**src/rtl/hazard_ctrl_pkg.sv**
```systemverilog
// hazard_ctrl_pkg: shared encodings and FSM state type for the hazard controller
package hazard_ctrl_pkg;
  localparam logic [1:0] RS_LOAD = 2'b01;
  localparam logic [1:0] FWD_RF  = 2'b00;
  localparam logic [1:0] FWD_WB  = 2'b01;
  localparam logic [1:0] FWD_MEM = 2'b10;
  typedef logic [0:0] state_t;
  localparam state_t ST_RUN  = 1'b0;
  localparam state_t ST_WAIT = 1'b1;
endpackage

```
**src/rtl/hazard_ctrl_fwd_unit.sv**
```systemverilog
// fwd_unit: EX operand forwarding selects, MEM result preferred over WB
module fwd_unit
  import hazard_ctrl_pkg::*;
#(
  parameter int RW = 5
) (
  input  logic [RW-1:0] ex_rs1,
  input  logic [RW-1:0] ex_rs2,
  input  logic [RW-1:0] mem_rd,
  input  logic [RW-1:0] wb_rd,
  input  logic          mem_reg_write,
  input  logic          wb_reg_write,
  output logic [1:0]    fwd_a,
  output logic [1:0]    fwd_b
);
  logic mem_ok, wb_ok;
  // x0 is never forwarded since it always reads as zero
  always_comb begin
    mem_ok = mem_reg_write && mem_rd != '0;
    wb_ok  = wb_reg_write && wb_rd != '0;
    fwd_a  = (mem_ok && mem_rd == ex_rs1) ? FWD_MEM : (wb_ok && wb_rd == ex_rs1) ? FWD_WB : FWD_RF;
    fwd_b  = (mem_ok && mem_rd == ex_rs2) ? FWD_MEM : (wb_ok && wb_rd == ex_rs2) ? FWD_WB : FWD_RF;
  end
endmodule

```
**src/rtl/hazard_ctrl.sv**
```systemverilog
// hazard_ctrl: pipeline stall/flush/forward control with dmem wait watchdog and perf counters
module hazard_ctrl
  import hazard_ctrl_pkg::*;
#(
  parameter int         RW       = 5,
  parameter int         CNT_W    = 32,
  parameter int         TIMEOUT  = 16,
  parameter logic [1:0] LOAD_SRC = RS_LOAD
) (
  input  logic             clk,
  input  logic             rst,
  input  logic [RW-1:0]    id_rs1,
  input  logic [RW-1:0]    id_rs2,
  input  logic             id_use_rs1,
  input  logic             id_use_rs2,
  input  logic [RW-1:0]    ex_rs1,
  input  logic [RW-1:0]    ex_rs2,
  input  logic [RW-1:0]    ex_rd,
  input  logic [1:0]       ex_result_src,
  input  logic             ex_pc_src,
  input  logic [RW-1:0]    mem_rd,
  input  logic [RW-1:0]    wb_rd,
  input  logic             mem_reg_write,
  input  logic             wb_reg_write,
  input  logic             dmem_busy,
  output logic             stall_pc,
  output logic             stall_ifid,
  output logic             stall_idex,
  output logic             stall_exmem,
  output logic             flush_ifid,
  output logic             flush_idex,
  output logic [1:0]       fwd_a,
  output logic [1:0]       fwd_b,
  output logic             mem_timeout,
  output logic [CNT_W-1:0] stall_cnt,
  output logic [CNT_W-1:0] flush_cnt
);
  localparam int TW = $clog2(TIMEOUT + 1);
  state_t        state;
  logic [TW-1:0] wait_cnt;
  logic          load_use, freeze, redirect, bubble;
  fwd_unit #(.RW(RW)) u_fwd (
    .ex_rs1(ex_rs1), .ex_rs2(ex_rs2), .mem_rd(mem_rd), .wb_rd(wb_rd),
    .mem_reg_write(mem_reg_write), .wb_reg_write(wb_reg_write),
    .fwd_a(fwd_a), .fwd_b(fwd_b)
  );
  // busy freezes everything in either state; once it drops the RUN priorities apply to the held EX/ID contents
  always_comb begin
    load_use    = ex_result_src == LOAD_SRC && ex_rd != '0 &&
                  ((id_use_rs1 && id_rs1 == ex_rd) || (id_use_rs2 && id_rs2 == ex_rd));
    freeze      = rst && dmem_busy;
    redirect    = rst && !dmem_busy && ex_pc_src;
    bubble      = rst && !dmem_busy && !ex_pc_src && load_use;
    stall_pc    = freeze || bubble;
    stall_ifid  = freeze || bubble;
    stall_idex  = freeze;
    stall_exmem = freeze;
    flush_ifid  = redirect;
    flush_idex  = redirect || bubble;
  end
  // wait sequencing and sticky watchdog
  always_ff @(posedge clk or negedge rst) begin
    if (!rst) begin
      state       <= ST_RUN;
      wait_cnt    <= '0;
      mem_timeout <= 1'b0;
    end else if (dmem_busy) begin
      state <= ST_WAIT;
      if (state == ST_RUN) wait_cnt <= TW'(1);
      else if (wait_cnt != TW'(TIMEOUT)) wait_cnt <= wait_cnt + 1'b1;
      if (state == ST_WAIT && wait_cnt >= TW'(TIMEOUT - 1)) mem_timeout <= 1'b1;
    end else begin
      state    <= ST_RUN;
      wait_cnt <= '0;
    end
  end
  // saturating performance counters
  always_ff @(posedge clk or negedge rst) begin
    if (!rst) begin
      stall_cnt <= '0;
      flush_cnt <= '0;
    end else begin
      if (stall_pc && stall_cnt != '1) stall_cnt <= stall_cnt + 1'b1;
      if ((flush_ifid || flush_idex) && flush_cnt != '1) flush_cnt <= flush_cnt + 1'b1;
    end
  end
endmodule

```
**config.mk**
```make
export PLATFORM = ihp-sg13g2
export DESIGN_NAME = hazard_ctrl
export DESIGN_NICKNAME = d
export VERILOG_FILES = /design/src/rtl/hazard_ctrl_pkg.sv /design/src/rtl/hazard_ctrl_fwd_unit.sv /design/src/rtl/hazard_ctrl.sv
export SDC_FILE = /design/constraint.sdc
export NUM_CORES = 1
export LEC_CHECK = 0
export BUFFER_PORTS_ARGS = -buffer_cell sg13g2_buf_2
export CORE_MARGIN = 25
export CORE_UTILIZATION = 29
export DETAILED_ROUTE_END_ITERATION = 8
export HOLD_SLACK_MARGIN = 0.06
export PLACE_DENSITY_LB_ADDON = 0.05
export SLEW_MARGIN = 20
export SYNTH_ARGS = -nofsm -noshare
export SYNTH_HDL_FRONTEND = slang
export SYNTH_SLANG_ARGS = --single-unit
```
**constraint.sdc**
```tcl
create_clock -name clk -period 2 [get_ports clk]
set_clock_uncertainty 0.1 [all_clocks]
set_input_delay 0.2 -clock clk [delete_from_list [all_inputs] [get_ports clk]]
set_output_delay 0.2 -clock clk [all_outputs]
set_load 0.02 [all_outputs]
```
**ihp-sg13g2_excerpts/config.mk**
```make
# Some lines of ihp-sg13g2/config.mk
# A value set with ?= is a default, which the design's own settings replace.
export DONT_USE_CELLS += \
sg13g2_lgcp_1 \
sg13g2_sighold \
sg13g2_slgcp_1 \
sg13g2_dfrbp_2
export MIN_ROUTING_LAYER    ?= Metal2
export MAX_ROUTING_LAYER    ?= Metal5
```
**ihp-sg13g2_excerpts/tech.lef**
```lef
# Some lines of ihp-sg13g2/lef/sg13g2_tech.lef
LAYER Metal1
  TYPE ROUTING ;
  DIRECTION HORIZONTAL ;
  PITCH 0.42 ;
  WIDTH 0.16 ;
END Metal1
LAYER Metal2
  TYPE ROUTING ;
  DIRECTION VERTICAL ;
  PITCH 0.48 ;
  WIDTH 0.20 ;
END Metal2
LAYER Metal3
  TYPE ROUTING ;
  DIRECTION HORIZONTAL ;
  PITCH 0.42 ;
  WIDTH 0.20 ;
END Metal3
LAYER Metal4
  TYPE ROUTING ;
  DIRECTION VERTICAL ;
  PITCH 0.48 ;
  WIDTH 0.20 ;
END Metal4
LAYER Metal5
  TYPE ROUTING ;
  DIRECTION HORIZONTAL ;
  PITCH 0.42 ;
  WIDTH 0.20 ;
END Metal5
# Some lines of ihp-sg13g2/lef/sg13g2_stdcell.lef
SITE CoreSite
  CLASS CORE ;
  SIZE 0.48 BY 3.78 ;
END CoreSite
```
**ihp-sg13g2_excerpts/setRC.tcl**
```tcl
# Some lines of ihp-sg13g2/setRC.tcl
# kohm/um and pF/um, for estimates until the routed wires are extracted.
set_layer_rc -layer Metal2 -resistance 2.53519E-03 -capacitance 1.69121E-04
set_layer_rc -layer Metal3 -resistance 1.54329E-03 -capacitance 1.82832E-04
set_layer_rc -layer Metal4 -resistance 6.31424E-04 -capacitance 1.66454E-04
set_layer_rc -layer Metal5 -resistance 6.84051E-04 -capacitance 8.57431E-05
set_wire_rc -signal -resistance 2.07259E-03 -capacitance 1.73072E-04
set_wire_rc -clock -resistance 2.48603E-03 -capacitance 1.44812E-04
```
**ihp-sg13g2_excerpts/cells.lib**
```liberty
/* An excerpt, not the whole library; the values are those that the flow read. It holds, for a
   selection of cell families, the type with the most instances after synthesis of run 1. Some cells
   of the worst setup path after synthesis of run 1 are included. Delay tables are given for some
   arcs of that path, cut to the rows and columns near its slews and loads. Where several tables fit
   an arc's edges, the slowest sets its delay; tables that set no delay on this path are left out.
   The other tables are samples, cut to their first index points. Other cells, attributes and tables
   are omitted. */
/* ihp-sg13g2/lib/sg13g2_stdcell_typ_1p20V_25C.lib */
library (sg13g2_stdcell_typ_1p20V_25C) {
  delay_model : table_lookup;
  capacitive_load_unit (1,pf);
  leakage_power_unit : "1pW";
  time_unit : "1ns";
  voltage_unit : "1V";
  nom_temperature : 25;
  nom_voltage : 1.2;
  operating_conditions (sg13g2_stdcell_typ_1p20V_25C) {
    process : 1;
    temperature : 25;
    voltage : 1.2;
  }
  lu_table_template (TIMING_DELAY_7x7ds1) {
    variable_1 : input_net_transition;
    variable_2 : total_output_net_capacitance;
  }
  power_lut_template (passive_POWER_7x1ds1) {
    variable_1 : input_transition_time;
  }
  cell (sg13g2_and2_1) {
    area : 9.072;
    cell_leakage_power : 137.61;
    pin (X) {
      direction : "output";
      function : "(A*B)";
    }
    pin (A) {
      direction : "input";
      capacitance : 0.00254256;
    }
    pin (B) {
      direction : "input";
      capacitance : 0.00253612;
    }
  }
  cell (sg13g2_and4_1) {
    area : 14.5152;
    pin (X) {
      direction : "output";
      function : "(A*B*C*D)";
      timing () {
        related_pin : "B";
        timing_sense : positive_unate;
        timing_type : combinational;
        cell_rise (TIMING_DELAY_7x7ds1) {
          index_1 ("0.0966, 0.174, 0.3294");
          index_2 ("0.001, 0.0234, 0.039");
          values ( \
            "0.157046, 0.240545, 0.285983", \
            "0.18056, 0.26552, 0.311143", \
            "0.217087, 0.304998, 0.350972" \
          );
        }
      }
    }
    pin (A) {
      direction : "input";
      capacitance : 0.00236977;
    }
    pin (B) {
      direction : "input";
      capacitance : 0.00249579;
    }
    pin (C) {
      direction : "input";
      capacitance : 0.00249119;
    }
    pin (D) {
      direction : "input";
      capacitance : 0.00249915;
    }
  }
  cell (sg13g2_buf_4) {
    area : 14.5152;
    pin (X) {
      direction : "output";
      function : "A";
      timing () {
        related_pin : "A";
        timing_sense : positive_unate;
        timing_type : combinational;
        cell_fall (TIMING_DELAY_7x7ds1) {
          index_1 ("0.0186, 0.0966, 0.174, 0.3294");
          index_2 ("0.001, 0.0936");
          values ( \
            "0.0624446, 0.126646", \
            "0.0998451, 0.165055", \
            "0.124525, 0.191821", \
            "0.159644, 0.231784" \
          );
        }
      }
    }
    pin (A) {
      direction : "input";
      capacitance : 0.00370215;
    }
  }
  cell (sg13g2_dfrbpq_1) {
    area : 48.9888;
    cell_leakage_power : 510.516;
    pin (Q) {
      direction : "output";
      function : "IQ";
      timing () {
        related_pin : "CLK";
        timing_sense : non_unate;
        timing_type : rising_edge;
        cell_rise (TIMING_DELAY_7x7ds1) {
          index_1 ("0.0186, 0.0966, 0.174");
          index_2 ("0.001, 0.0234, 0.039");
          values ( \
            "0.156312, 0.221556, 0.264872", \
            "0.193883, 0.259702, 0.303134", \
            "0.219552, 0.28525, 0.328671" \
          );
        }
      }
    }
    pin (CLK) {
      direction : "input";
      capacitance : 0.00276968;
      internal_power () {
        rise_power (passive_POWER_7x1ds1) {
          index_1 ("0.0186, 0.0966, 0.174");
          values ( \
            "0.0110468, 0.0106605, 0.0106869" \
          );
        }
      }
    }
    pin (D) {
      direction : "input";
      capacitance : 0.00141962;
    }
    pin (RESET_B) {
      direction : "input";
      capacitance : 0.00508666;
    }
    ff (IQ,IQN) {
      clear : "RESET_B'";
      clocked_on : "CLK";
      next_state : "D";
    }
  }
  cell (sg13g2_nand4_1) {
    area : 10.8864;
    cell_leakage_power : 91.5718;
    pin (Y) {
      direction : "output";
      function : "!(A*B*C*D)";
      timing () {
        related_pin : "C";
        timing_sense : negative_unate;
        timing_type : combinational;
        cell_fall (TIMING_DELAY_7x7ds1) {
          index_1 ("0.174, 0.3294");
          index_2 ("0.001, 0.0234");
          values ( \
            "0.122763, 0.31317", \
            "0.149237, 0.359991" \
          );
        }
      }
    }
    pin (A) {
      direction : "input";
      capacitance : 0.00287103;
    }
    pin (B) {
      direction : "input";
      capacitance : 0.00301034;
    }
    pin (C) {
      direction : "input";
      capacitance : 0.00302907;
    }
    pin (D) {
      direction : "input";
      capacitance : 0.00299934;
    }
  }
  cell (sg13g2_nor2_1) {
    area : 7.2576;
    cell_leakage_power : 82.9235;
    pin (Y) {
      direction : "output";
      function : "!(A+B)";
    }
    pin (A) {
      direction : "input";
      capacitance : 0.00304068;
    }
    pin (B) {
      direction : "input";
      capacitance : 0.00291906;
    }
  }
  cell (sg13g2_nor3_2) {
    area : 16.3296;
    pin (Y) {
      direction : "output";
      function : "!(A+B+C)";
      timing () {
        related_pin : "B";
        timing_sense : negative_unate;
        timing_type : combinational;
        cell_rise (TIMING_DELAY_7x7ds1) {
          index_1 ("0.174, 0.3294");
          index_2 ("0.001, 0.0468, 0.078");
          values ( \
            "0.103805, 0.324675, 0.46273", \
            "0.121817, 0.374676, 0.516109" \
          );
        }
      }
    }
    pin (A) {
      direction : "input";
      capacitance : 0.00575969;
    }
    pin (B) {
      direction : "input";
      capacitance : 0.0057518;
    }
    pin (C) {
      direction : "input";
      capacitance : 0.00557185;
    }
  }
  cell (sg13g2_xnor2_1) {
    area : 14.5152;
    cell_leakage_power : 194.767;
    pin (Y) {
      direction : "output";
      function : "!(A^B)";
      timing () {
        related_pin : "B";
        timing_sense : positive_unate;
        timing_type : combinational;
        when : "A";
        cell_rise (TIMING_DELAY_7x7ds1) {
          index_1 ("0.0186, 0.0966, 0.174");
          index_2 ("0.001, 0.0234");
          values ( \
            "0.0680719, 0.134896", \
            "0.100331, 0.168662", \
            "0.121679, 0.190904" \
          );
        }
      }
    }
    pin (A) {
      direction : "input";
      capacitance : 0.00562179;
    }
    pin (B) {
      direction : "input";
      capacitance : 0.00508831;
    }
  }
}
```
# Yosys cells after proc, flatten, opt, wreduce, memory -nomap -nowiden
# Cells that the tools add are included.
[word_totals]
regBits = 71
out_inout_bits = 75
wordCells = 56
[op_classes]
add_sub_neg = 3
n_lt_le_gt_ge = 1
n_eq_ne = 11
n_mux = 8
reduce_logical = 28
[op_table]
columns = ["op", "n"]
rows = [
  ["adder 32 x 1 -> 32 bit (second input constant)", 2],
  ["inequality test 32 bit (second input constant)", 2],
  ["== test 5 bit", 6],
  ["logical AND 1 bit", 18],
  ["two-way mux 5 bit", 3],
  ["nonzero test 5 bit", 3],
  ["adder 5 x 1 -> 5 bit (second input constant)", 1],
  ["greater-or-equal comparator 5 x 4 -> 1 bit (second input constant)", 1],
  ["inequality test 5 bit (second input constant)", 1],
  ["logical OR 1 bit", 4],
  ["two-way mux 2 bit", 2],
  ["two-way mux 1 bit", 3],
  ["inequality test 3 x 2 -> 1 bit (second input constant)", 1],
  ["== test 2 x 1 -> 1 bit (second input constant)", 1],
  ["zero test 1 bit", 2],
  ["AND reduction 2 bit", 1],
]

# Logic depth before layout (Yosys ltp)
# Gate-level depths: netlist of run 1.
[depth]
ltp_word = 8
ltp_mapped = 8

# Cells and area by module
# A second synthesis of run 1 with hierarchy kept.
[hier_totals]
hier_cells = 364
area_unflattened_um2 = 6793.0
[by_module_without_submodules]
columns = ["module", "instances", "cells_per_inst", "area_per_inst_um2"]
rows = [
  ["hazard_ctrl", 1, 330, 6361.2],
  ["fwd_unit", 1, 34, 431.8],
]

# Worst setup path before layout of run 1
# Ideal clock, no wire load.
[synth_path]
kind = "register to register"
start = "register flush_cnt[0]"
end = "register flush_cnt[6]"
setup_ns = 0.128
arrival_ns = 1.344
required_time_ns = 1.772
setup_slack_ns = 0.428
path_stages_with_launch = 8
synth_period_minus_slack_ns = 1.572
cell_sequence = "dfrbpq_1 -> and4_1 -> nand4_1 -> nor3_2 -> nand4_1 -> buf_4 -> nand4_1 -> xnor2_1"
[synth_between]
elab_chain_cells = 2
[synth_rtl]
columns = ["item", "line_no", "text"]
rows = [
  ["start: declaration", "hazard_ctrl.sv:36", "output logic [CNT_W-1:0] flush_cnt"],
  ["start signal: assignment", "hazard_ctrl.sv:84", "if ((flush_ifid || flush_idex) && flush_cnt != '1) flush_cnt <= flush_cnt + 1'b1;"],
  ["parallel branches: the longest is 2 deep, another holds adder 32 x 1 -> 32 bit", "-", ""],
]
# Parallel ways; which one is timed is not known.
# A chain may end at the register's enable or synchronous reset.

# Worst setup path after layout of run 1
[layout_path]
start = "input dmem_busy"
end = "output flush_idex"
[layout_between]
elab_chain_cells = 5
[layout_rtl]
columns = ["item", "line_no", "text"]
rows = [
  ["start: declaration", "hazard_ctrl.sv:25", "input logic dmem_busy,"],
  ["zero test 1 bit *", "hazard_ctrl.sv:52, hazard_ctrl.sv:53", ""],
  ["logical AND 1 bit *", "hazard_ctrl.sv:52, hazard_ctrl.sv:53", ""],
  ["logical AND 1 bit (2 in series)", "hazard_ctrl.sv:53", "bubble = rst && !dmem_busy && !ex_pc_src && load_use;"],
  ["logical OR 1 bit *", "hazard_ctrl.sv:59", "flush_idex = redirect || bubble;"],
  ["end: declaration", "hazard_ctrl.sv:31", "output logic flush_idex,"],
]
# Mark *: on every way between the ends. The rest lies on a longest branch, timed or not.

# The excerpt's cells in the synthesized netlist of run 1
[synth_cell_usage]
columns = ["lib_cell", "n", "total_area_um2"]
rows = [
  ["dfrbpq_1", 71, 3478.2],
  ["xnor2_1", 59, 856.4],
  ["nand4_1", 33, 359.3],
  ["nor2_1", 16, 116.1],
  ["and2_1", 14, 127.0],
  ["and4_1", 10, 145.2],
  ["nor3_2", 3, 49.0],
  ["buf_4", 2, 29.0],
  ["types not in the excerpt (21)", 145, 1544.0],
  ["all cells", 353, 6704.2],
]

# Cell delays on the worst setup path before layout of run 1
# Ideal clock, no wire load.
[synth_path_start]
kind = "register to register"
launch_clk_at_ns = 0.0000
[synth_path_arcs]
columns = ["lib_cell", "arc", "edge_in_out", "input_transition_ns", "load_cap_pF", "cell_delay_ns"]
rows = [
  ["dfrbpq_1", "CLK->Q", "rise->rise", 0.0000, 0.0337, 0.2410],
  ["and4_1", "B->X", "rise->rise", 0.1443, 0.0088, 0.2010],
  ["nand4_1", "D->Y", "rise->fall", 0.0626, 0.0177, 0.2312],
  ["nor3_2", "B->Y", "fall->rise", 0.2323, 0.0312, 0.2639],
  ["nand4_1", "C->Y", "rise->fall", 0.2421, 0.0036, 0.1570],
  ["buf_4", "A->X", "fall->fall", 0.0970, 0.0200, 0.1134],
  ["nand4_1", "D->Y", "fall->rise", 0.0327, 0.0051, 0.0526],
  ["xnor2_1", "B->Y", "rise->rise", 0.0528, 0.0014, 0.0834],
]
[synth_capture]
arrival_ns = 1.3436
required_time_ns = 1.7720
setup_slack_ns = 0.4284

==> flow_metrics.py, run 1 <==
metrics = {
    "status": {
        "outcome": "finished with violations",
        "violations": "fanout limit",
    },
    "drt": {
        "vias_per_cell": 5.70,
        "routedWlPerCell_um": 31.0,
        "first_pass_iters": 5,
        "route.detailed.drc": 0,
        "drt_iter0_drc": 140,
        "num_vias": 2998,
        "wl_um": 16300,
        "ant_nets": 0,
    },
    "clock_tree": {
        "cts_tree": "done",
        "clk_path_buf_depth": 2,
        "clk_pin_slew_ns": 0.03,
        "cts_sinks": 71,
        "clk_latency_ns": 0.31,
        "cts_made_buffers": 17,
        "clockRootBuffer": "buf_8",
        "htreeDepth": 4,
    },
    "timing": {
        "hold_viol_final": 0,
        "fin_crit_ns": 1.83,
        "rsz0062_at_grt": "false",
        "finalSetupViolCount": 0,
        "holdWs_ns": 0.189,
        "layout_setup_ws_ns": 0.169,
        "drv_fanout": 1,
        "finalMaxSlewViolations": 0,
        "slew_headroom": 0.878,
        "tightest_slew_ns": 0.305,
        "setup_tns_ns": 0,
        "post-route-period-util": 0.916,
        "fmax_mhz": 546,
    },
    "synthesis": {
        "netlist_instances": 353,
        "syn_nets": 398,
        "ys_top_cells_by_area": "dfrbpq_1 (52%), xnor2_1 (13%), xor2_1 (7.4%)",
        "yosysTopAreaCell": "dfrbpq_1",
        "seq_area_frac_synth": 0.519,
        "synth_seq_cells": 71,
        "yosys_warnings": 1,
        "syn_avg_cell_area_um2": 19.0,
        "synth-main-ff-cell": "dfrbpq_1",
        "yosysTopAreaCellShare": 0.519,
        "synth_cell_types": 29,
        "syn_area_mm2": 0.00670,
    },
    "die": {
        "num_rows": 39,
        "nWellTaps": 0,
        "core_region_area_mm2": 0.0223,
        "die_w_um": 202,
        "start_util": 0.301,
        "die-area_mm2": 0.0408,
        "ios": 120,
        "fp.dieH_um": 202,
    },
    "critical_path": {
        "critPathMaxFanout": 8,
        "end_kind": "output pin",
        "worst_setup_path_start_kind": "primary input",
        "crit_required_ns": 1.70,
        "cp.arrival_ns": 1.53,
        "worstRegToRegCells": 7,
        "crit_type": "primary input to output pin",
    },
    "placed_design": {
        "dp_slack_ns": 0.238,
        "hpwl_um": 13600,
        "place_inst": 491,
        "place_congestion": 0.588,
        "io_buffers": 119,
    },
    "finish": {
        "drive_above_1_share": 0.276,
        "n_antenna_cell": 0,
        "final_util": 0.394,
        "area_delta_synth_final_pct": 31.0,
        "stdcell_count": 526,
        "fin_nets": 564,
        "final_cell_mix": "buf_2 (123), dfrbpq_1 (71), xnor2_1 (59)",
        "fill_cells": 1402,
        "layout_commonest_cell": "buf_2",
    },
    "global_routing": {
        "grt_pass1_wl_um": 24100,
        "grt_max_degree": 17,
        "gr-usage-all-layers": 0.0541,
        "grt_pass1_vias": 3230,
        "overflow": 0,
        "grt_antenna_before_repair": 0,
    },
    "pwr": {
        "power_density_mw_per_mm2": 471,
        "p_leak_nw": 895,
        "ir_drop_mv": 3.54,
    },
    "flow_run": {
        "maxCapViolCount": 0,
    },
    "worst_hold_path": {
        "hold_class": "register to register",
        "hold_depth": 1,
    },
}
==> Yosys cell counts, drive strengths merged, types with 4 or more instances <==
cell / instances
dfrbpq: 71
xnor2: 59
xor2: 34
nand4: 33
nand3: 27
nand2: 18
nor2: 16
and2: 14
nor4: 12
inv: 11
and4: 10
buf: 10
nor3: 6
o21ai: 5
or4: 5
a21oi: 4
and3: 4
==> worst paths after layout <==
kind	from	to	slack (ns)
setup reg to reg	stall_cnt[0]	stall_cnt[3]	0.30
hold / removal	stall_cnt[16]	stall_cnt[16]	0.19
setup / recovery	dmem_busy	flush_idex	0.17
max in group asynchronous	rst	stall_cnt[10]	0.65
min in group asynchronous	rst	flush_cnt[29]	0.21
hold reg to reg	stall_cnt[16]	stall_cnt[16]	0.19
==> routing by layer <==
layer	share of wire	vias to the layer above	GRT usage	routed length, µm
Metal3	0.45	33	0.0888	7420
Metal2	0.54	1324	0.132	8750
Metal1	-	1639	-	-
Metal5	0.0013	-	0	21
Metal4	0.0080	2	0	131
==> flip-flops by register name, indices dropped and copies added (netlist names) <==
name         count
wait_cnt         5
stall_cnt       32
flush_cnt       32
state            1
mem_timeout      1
==> kinds of logic after synthesis <==
kind of cell / share of synthesized area
flops: 0.519
buf+inv: 0.0230
compound gates: 0.0200
simple gates: 0.231
mux: 0.00541
xor+xnor: 0.201
==> through the flow <==
step | cell area [µm²] | power (mW)
2_1_floorplan | 6700 | 2.27
3_5_place_dp | 7900 | 2.45
4_1_cts | 8720 | 4.19
3_3_place_gp | 7900 | 2.45
5_1_grt | 8780 | 4.29
6_report | 8780 | 4.14
==> power breakdown <==
part           total (mW)  internal, mW  switching, mW
clock network        1.71          1.21          0.502
logic               0.312         0.143          0.169
registers            2.12          2.04         0.0737
==> layout make-up <==
cell class	instances	area, µm²	share of cell area
multi-input cells	261	3070	0.350
clock buffers	17	749	0.0853
clock inverters	9	49.0	0.00558
flip-flops and latches	71	3480	0.396
inverters	11	59.9	0.00682
repair buffers	157	1370	0.156
==> worst max-delay path, stage by stage <==
cell and delay [ns]:
dlygate4sd3_1 0.36, buf_2 0.13, nor2b_1 0.09, and3_1 0.19, nand2_1 0.10, o21ai_1 0.17, buf_2 0.17, buf_2 0.12
==> what timing repair did <==
item,in CTS,in global routing
hold endpoints to repair,4,0
gates resized for setup,0,1
setup buffers,0,8
endpoints found under the setup margin,0,4
hold buffers,1,0
No activity file was read; power rests on OpenSTA's default activity.
==> run 2: changes to the inputs <==
- CORE_UTILIZATION: 29 -> 30
==> flow_metrics.py, run 2 (synthesis gave the netlist of run 1 again) <==
metrics = {
    "placed_design": {
        "place_congestion": 0.595,
        "io_buffers": 119,
        "hpwl_um": 13300,
    },
    "critical_path": {
        "end_kind": "output pin",
        "crit_type": "primary input to output pin",
        "worst_setup_path_start_kind": "primary input",
        "cp.arrival_ns": 1.56,
        "path_common_cell": "buf_2",
        "crit_chain": "dlygate4sd3_1 > buf_4 > nor2b_1 > and3_1 > nand2_1 > o21ai_1 > buf_2 > buf_1 > buf_2",
        "cpMaxStageDelayCell": "dlygate4sd3_1",
        "critPathMaxFanout": 7,
        "crit_required_ns": 1.70,
        "crit_path_max_incr_delay_ns": 0.35,
    },
    "timing": {
        "rsz0062_at_grt": "false",
        "drv_fanout": 1,
        "post-route-period-util": 0.931,
        "fin_crit_ns": 1.86,
        "tightest_slew_ns": 0.343,
        "hold_viol_final": 0,
        "setup_tns_ns": 0,
        "finalSetupViolCount": 0,
        "fmax_mhz": 537,
        "finalMaxSlewViolations": 0,
        "slew_headroom": 0.863,
    },
    "drt": {
        "wl_metal2_um": 8540,
        "drt_iter0_drc": 181,
        "vias_per_cell": 5.69,
        "wl_um": 16200,
        "first_pass_iters": 4,
        "ant_nets": 0,
        "routedWlPerCell_um": 31.3,
        "num_vias": 2948,
        "route.detailed.drc": 0,
        "wl_metal3_um": 7660,
        "metal4WireLength_um": 19,
    },
    "finish": {
        "fill_cells": 1368,
        "drive_above_1_share": 0.278,
        "largest_registers": "flush_cnt: 32 flops, stall_cnt: 32 flops, wait_cnt: 5 flops",
        "fin_nets": 556,
        "final_util": 0.398,
        "area_delta_synth_final_pct": 30.3,
        "final_cell_mix": "buf_2 (121), dfrbpq_1 (71), xnor2_1 (59)",
        "layout_commonest_cell": "buf_2",
        "n_antenna_cell": 0,
    },
    "pwr": {
        "power_density_mw_per_mm2": 473,
        "p_leak_nw": 880,
        "ir_drop_mv": 5.87,
        "total_power_mw": 4.13,
    },
    "die": {
        "core_region_area_mm2": 0.0219,
        "start_util": 0.306,
        "ios": 120,
        "nWellTaps": 0,
        "die_w_um": 199,
        "num_rows": 39,
        "fp.dieH_um": 199,
        "die-area_mm2": 0.0398,
    },
    "clock_tree": {
        "cts_tree": "done",
        "clk_pin_slew_ns": 0.03,
        "cts_made_buffers": 17,
        "clk_latency_ns": 0.30,
        "cts_sinks": 71,
        "clk_path_buf_depth": 2,
        "htreeDepth": 4,
        "clockRootBuffer": "buf_8",
    },
    "global_routing": {
        "gr-usage-all-layers": 0.0570,
        "overflow": 0,
        "grt_max_degree": 17,
        "grt_pass1_wl_um": 24400,
        "grt_antenna_before_repair": 0,
        "grt_pass1_vias": 3300,
    },
    "flow_run": {
        "maxCapViolCount": 0,
    },
    "status": {
        "violations": "fanout limit",
        "outcome": "finished with violations",
    },
    "worst_hold_path": {
        "hold_class": "register to register",
    },
}
[run 2: cell types whose count changed in the layout (fill, tap and decap cells not counted)]
cell,previous run,this run
buf_1,33,25
dlygate4sd3_1,1,2
buf_2,123,121
buf_4,0,1
[run 2: layer usage]
layer,vias up,GRT usage,share of wire
Metal5,-,0,0
Metal4,0,0,0.0012
Metal3,8,0.0953,0.47
Metal2,1317,0.137,0.53
Metal1,1623,-,-
[run 2: final cells by class]
cell class,instances,area [µm²],area share
clock buffer,17,749,0.0858
multi-input combinational,261,3070,0.352
sequential,71,3480,0.398
timing repair buffer,149,1330,0.152
inverter,11,59.9,0.00686
clock inverter,9,49.0,0.00561
[run 2: path summary, 6_finish.rpt]
path | cells past startpoint | slack [ns] | start | endpoint
min in group asynchronous | 2 | 0.39 | rst | flush_cnt[25]
worst min-delay path | 1 | 0.19 | stall_cnt[10] | stall_cnt[10]
max in group asynchronous | 5 | 0.60 | rst | stall_cnt[9]
worst max-delay path | 9 | 0.14 | rst | stall_ifid
worst max register to register | 6 | 0.31 | flush_cnt[2] | flush_cnt[6]
worst min register to register | 1 | 0.19 | stall_cnt[10] | stall_cnt[10]
[run 2: critical path: cells and delay by family]
family	cells	cell delay, ns
compound gates	1	0.12
buf+inv	5	0.87
simple gates	3	0.38
[run 2: report_power, final]
group	internal [mW]	switching, mW	total, mW
clock network	1.21	0.498	1.71
registers	2.04	0.0674	2.11
logic	0.143	0.175	0.318
[run 2: repair_timing]
item	in CTS	in global routing
hold buffers	2	0
gates resized for setup	0	2
setup buffers	0	1
hold endpoints to repair	8	0
endpoints found under the setup margin	0	3
[run 2: per-stage QoR]
step,setup WS (ns),std cells,hold WS (ns),instance area (µm²)
final,0.138,518,0.187,8730
after global routing,0.00532,518,0.202,8730
after CTS,0.0267,517,0.192,8720
after detailed placement,0.155,489,0.185,7890
after global placement,0.164,489,0.182,7890
after floorplan,0.428,353,0.132,6700
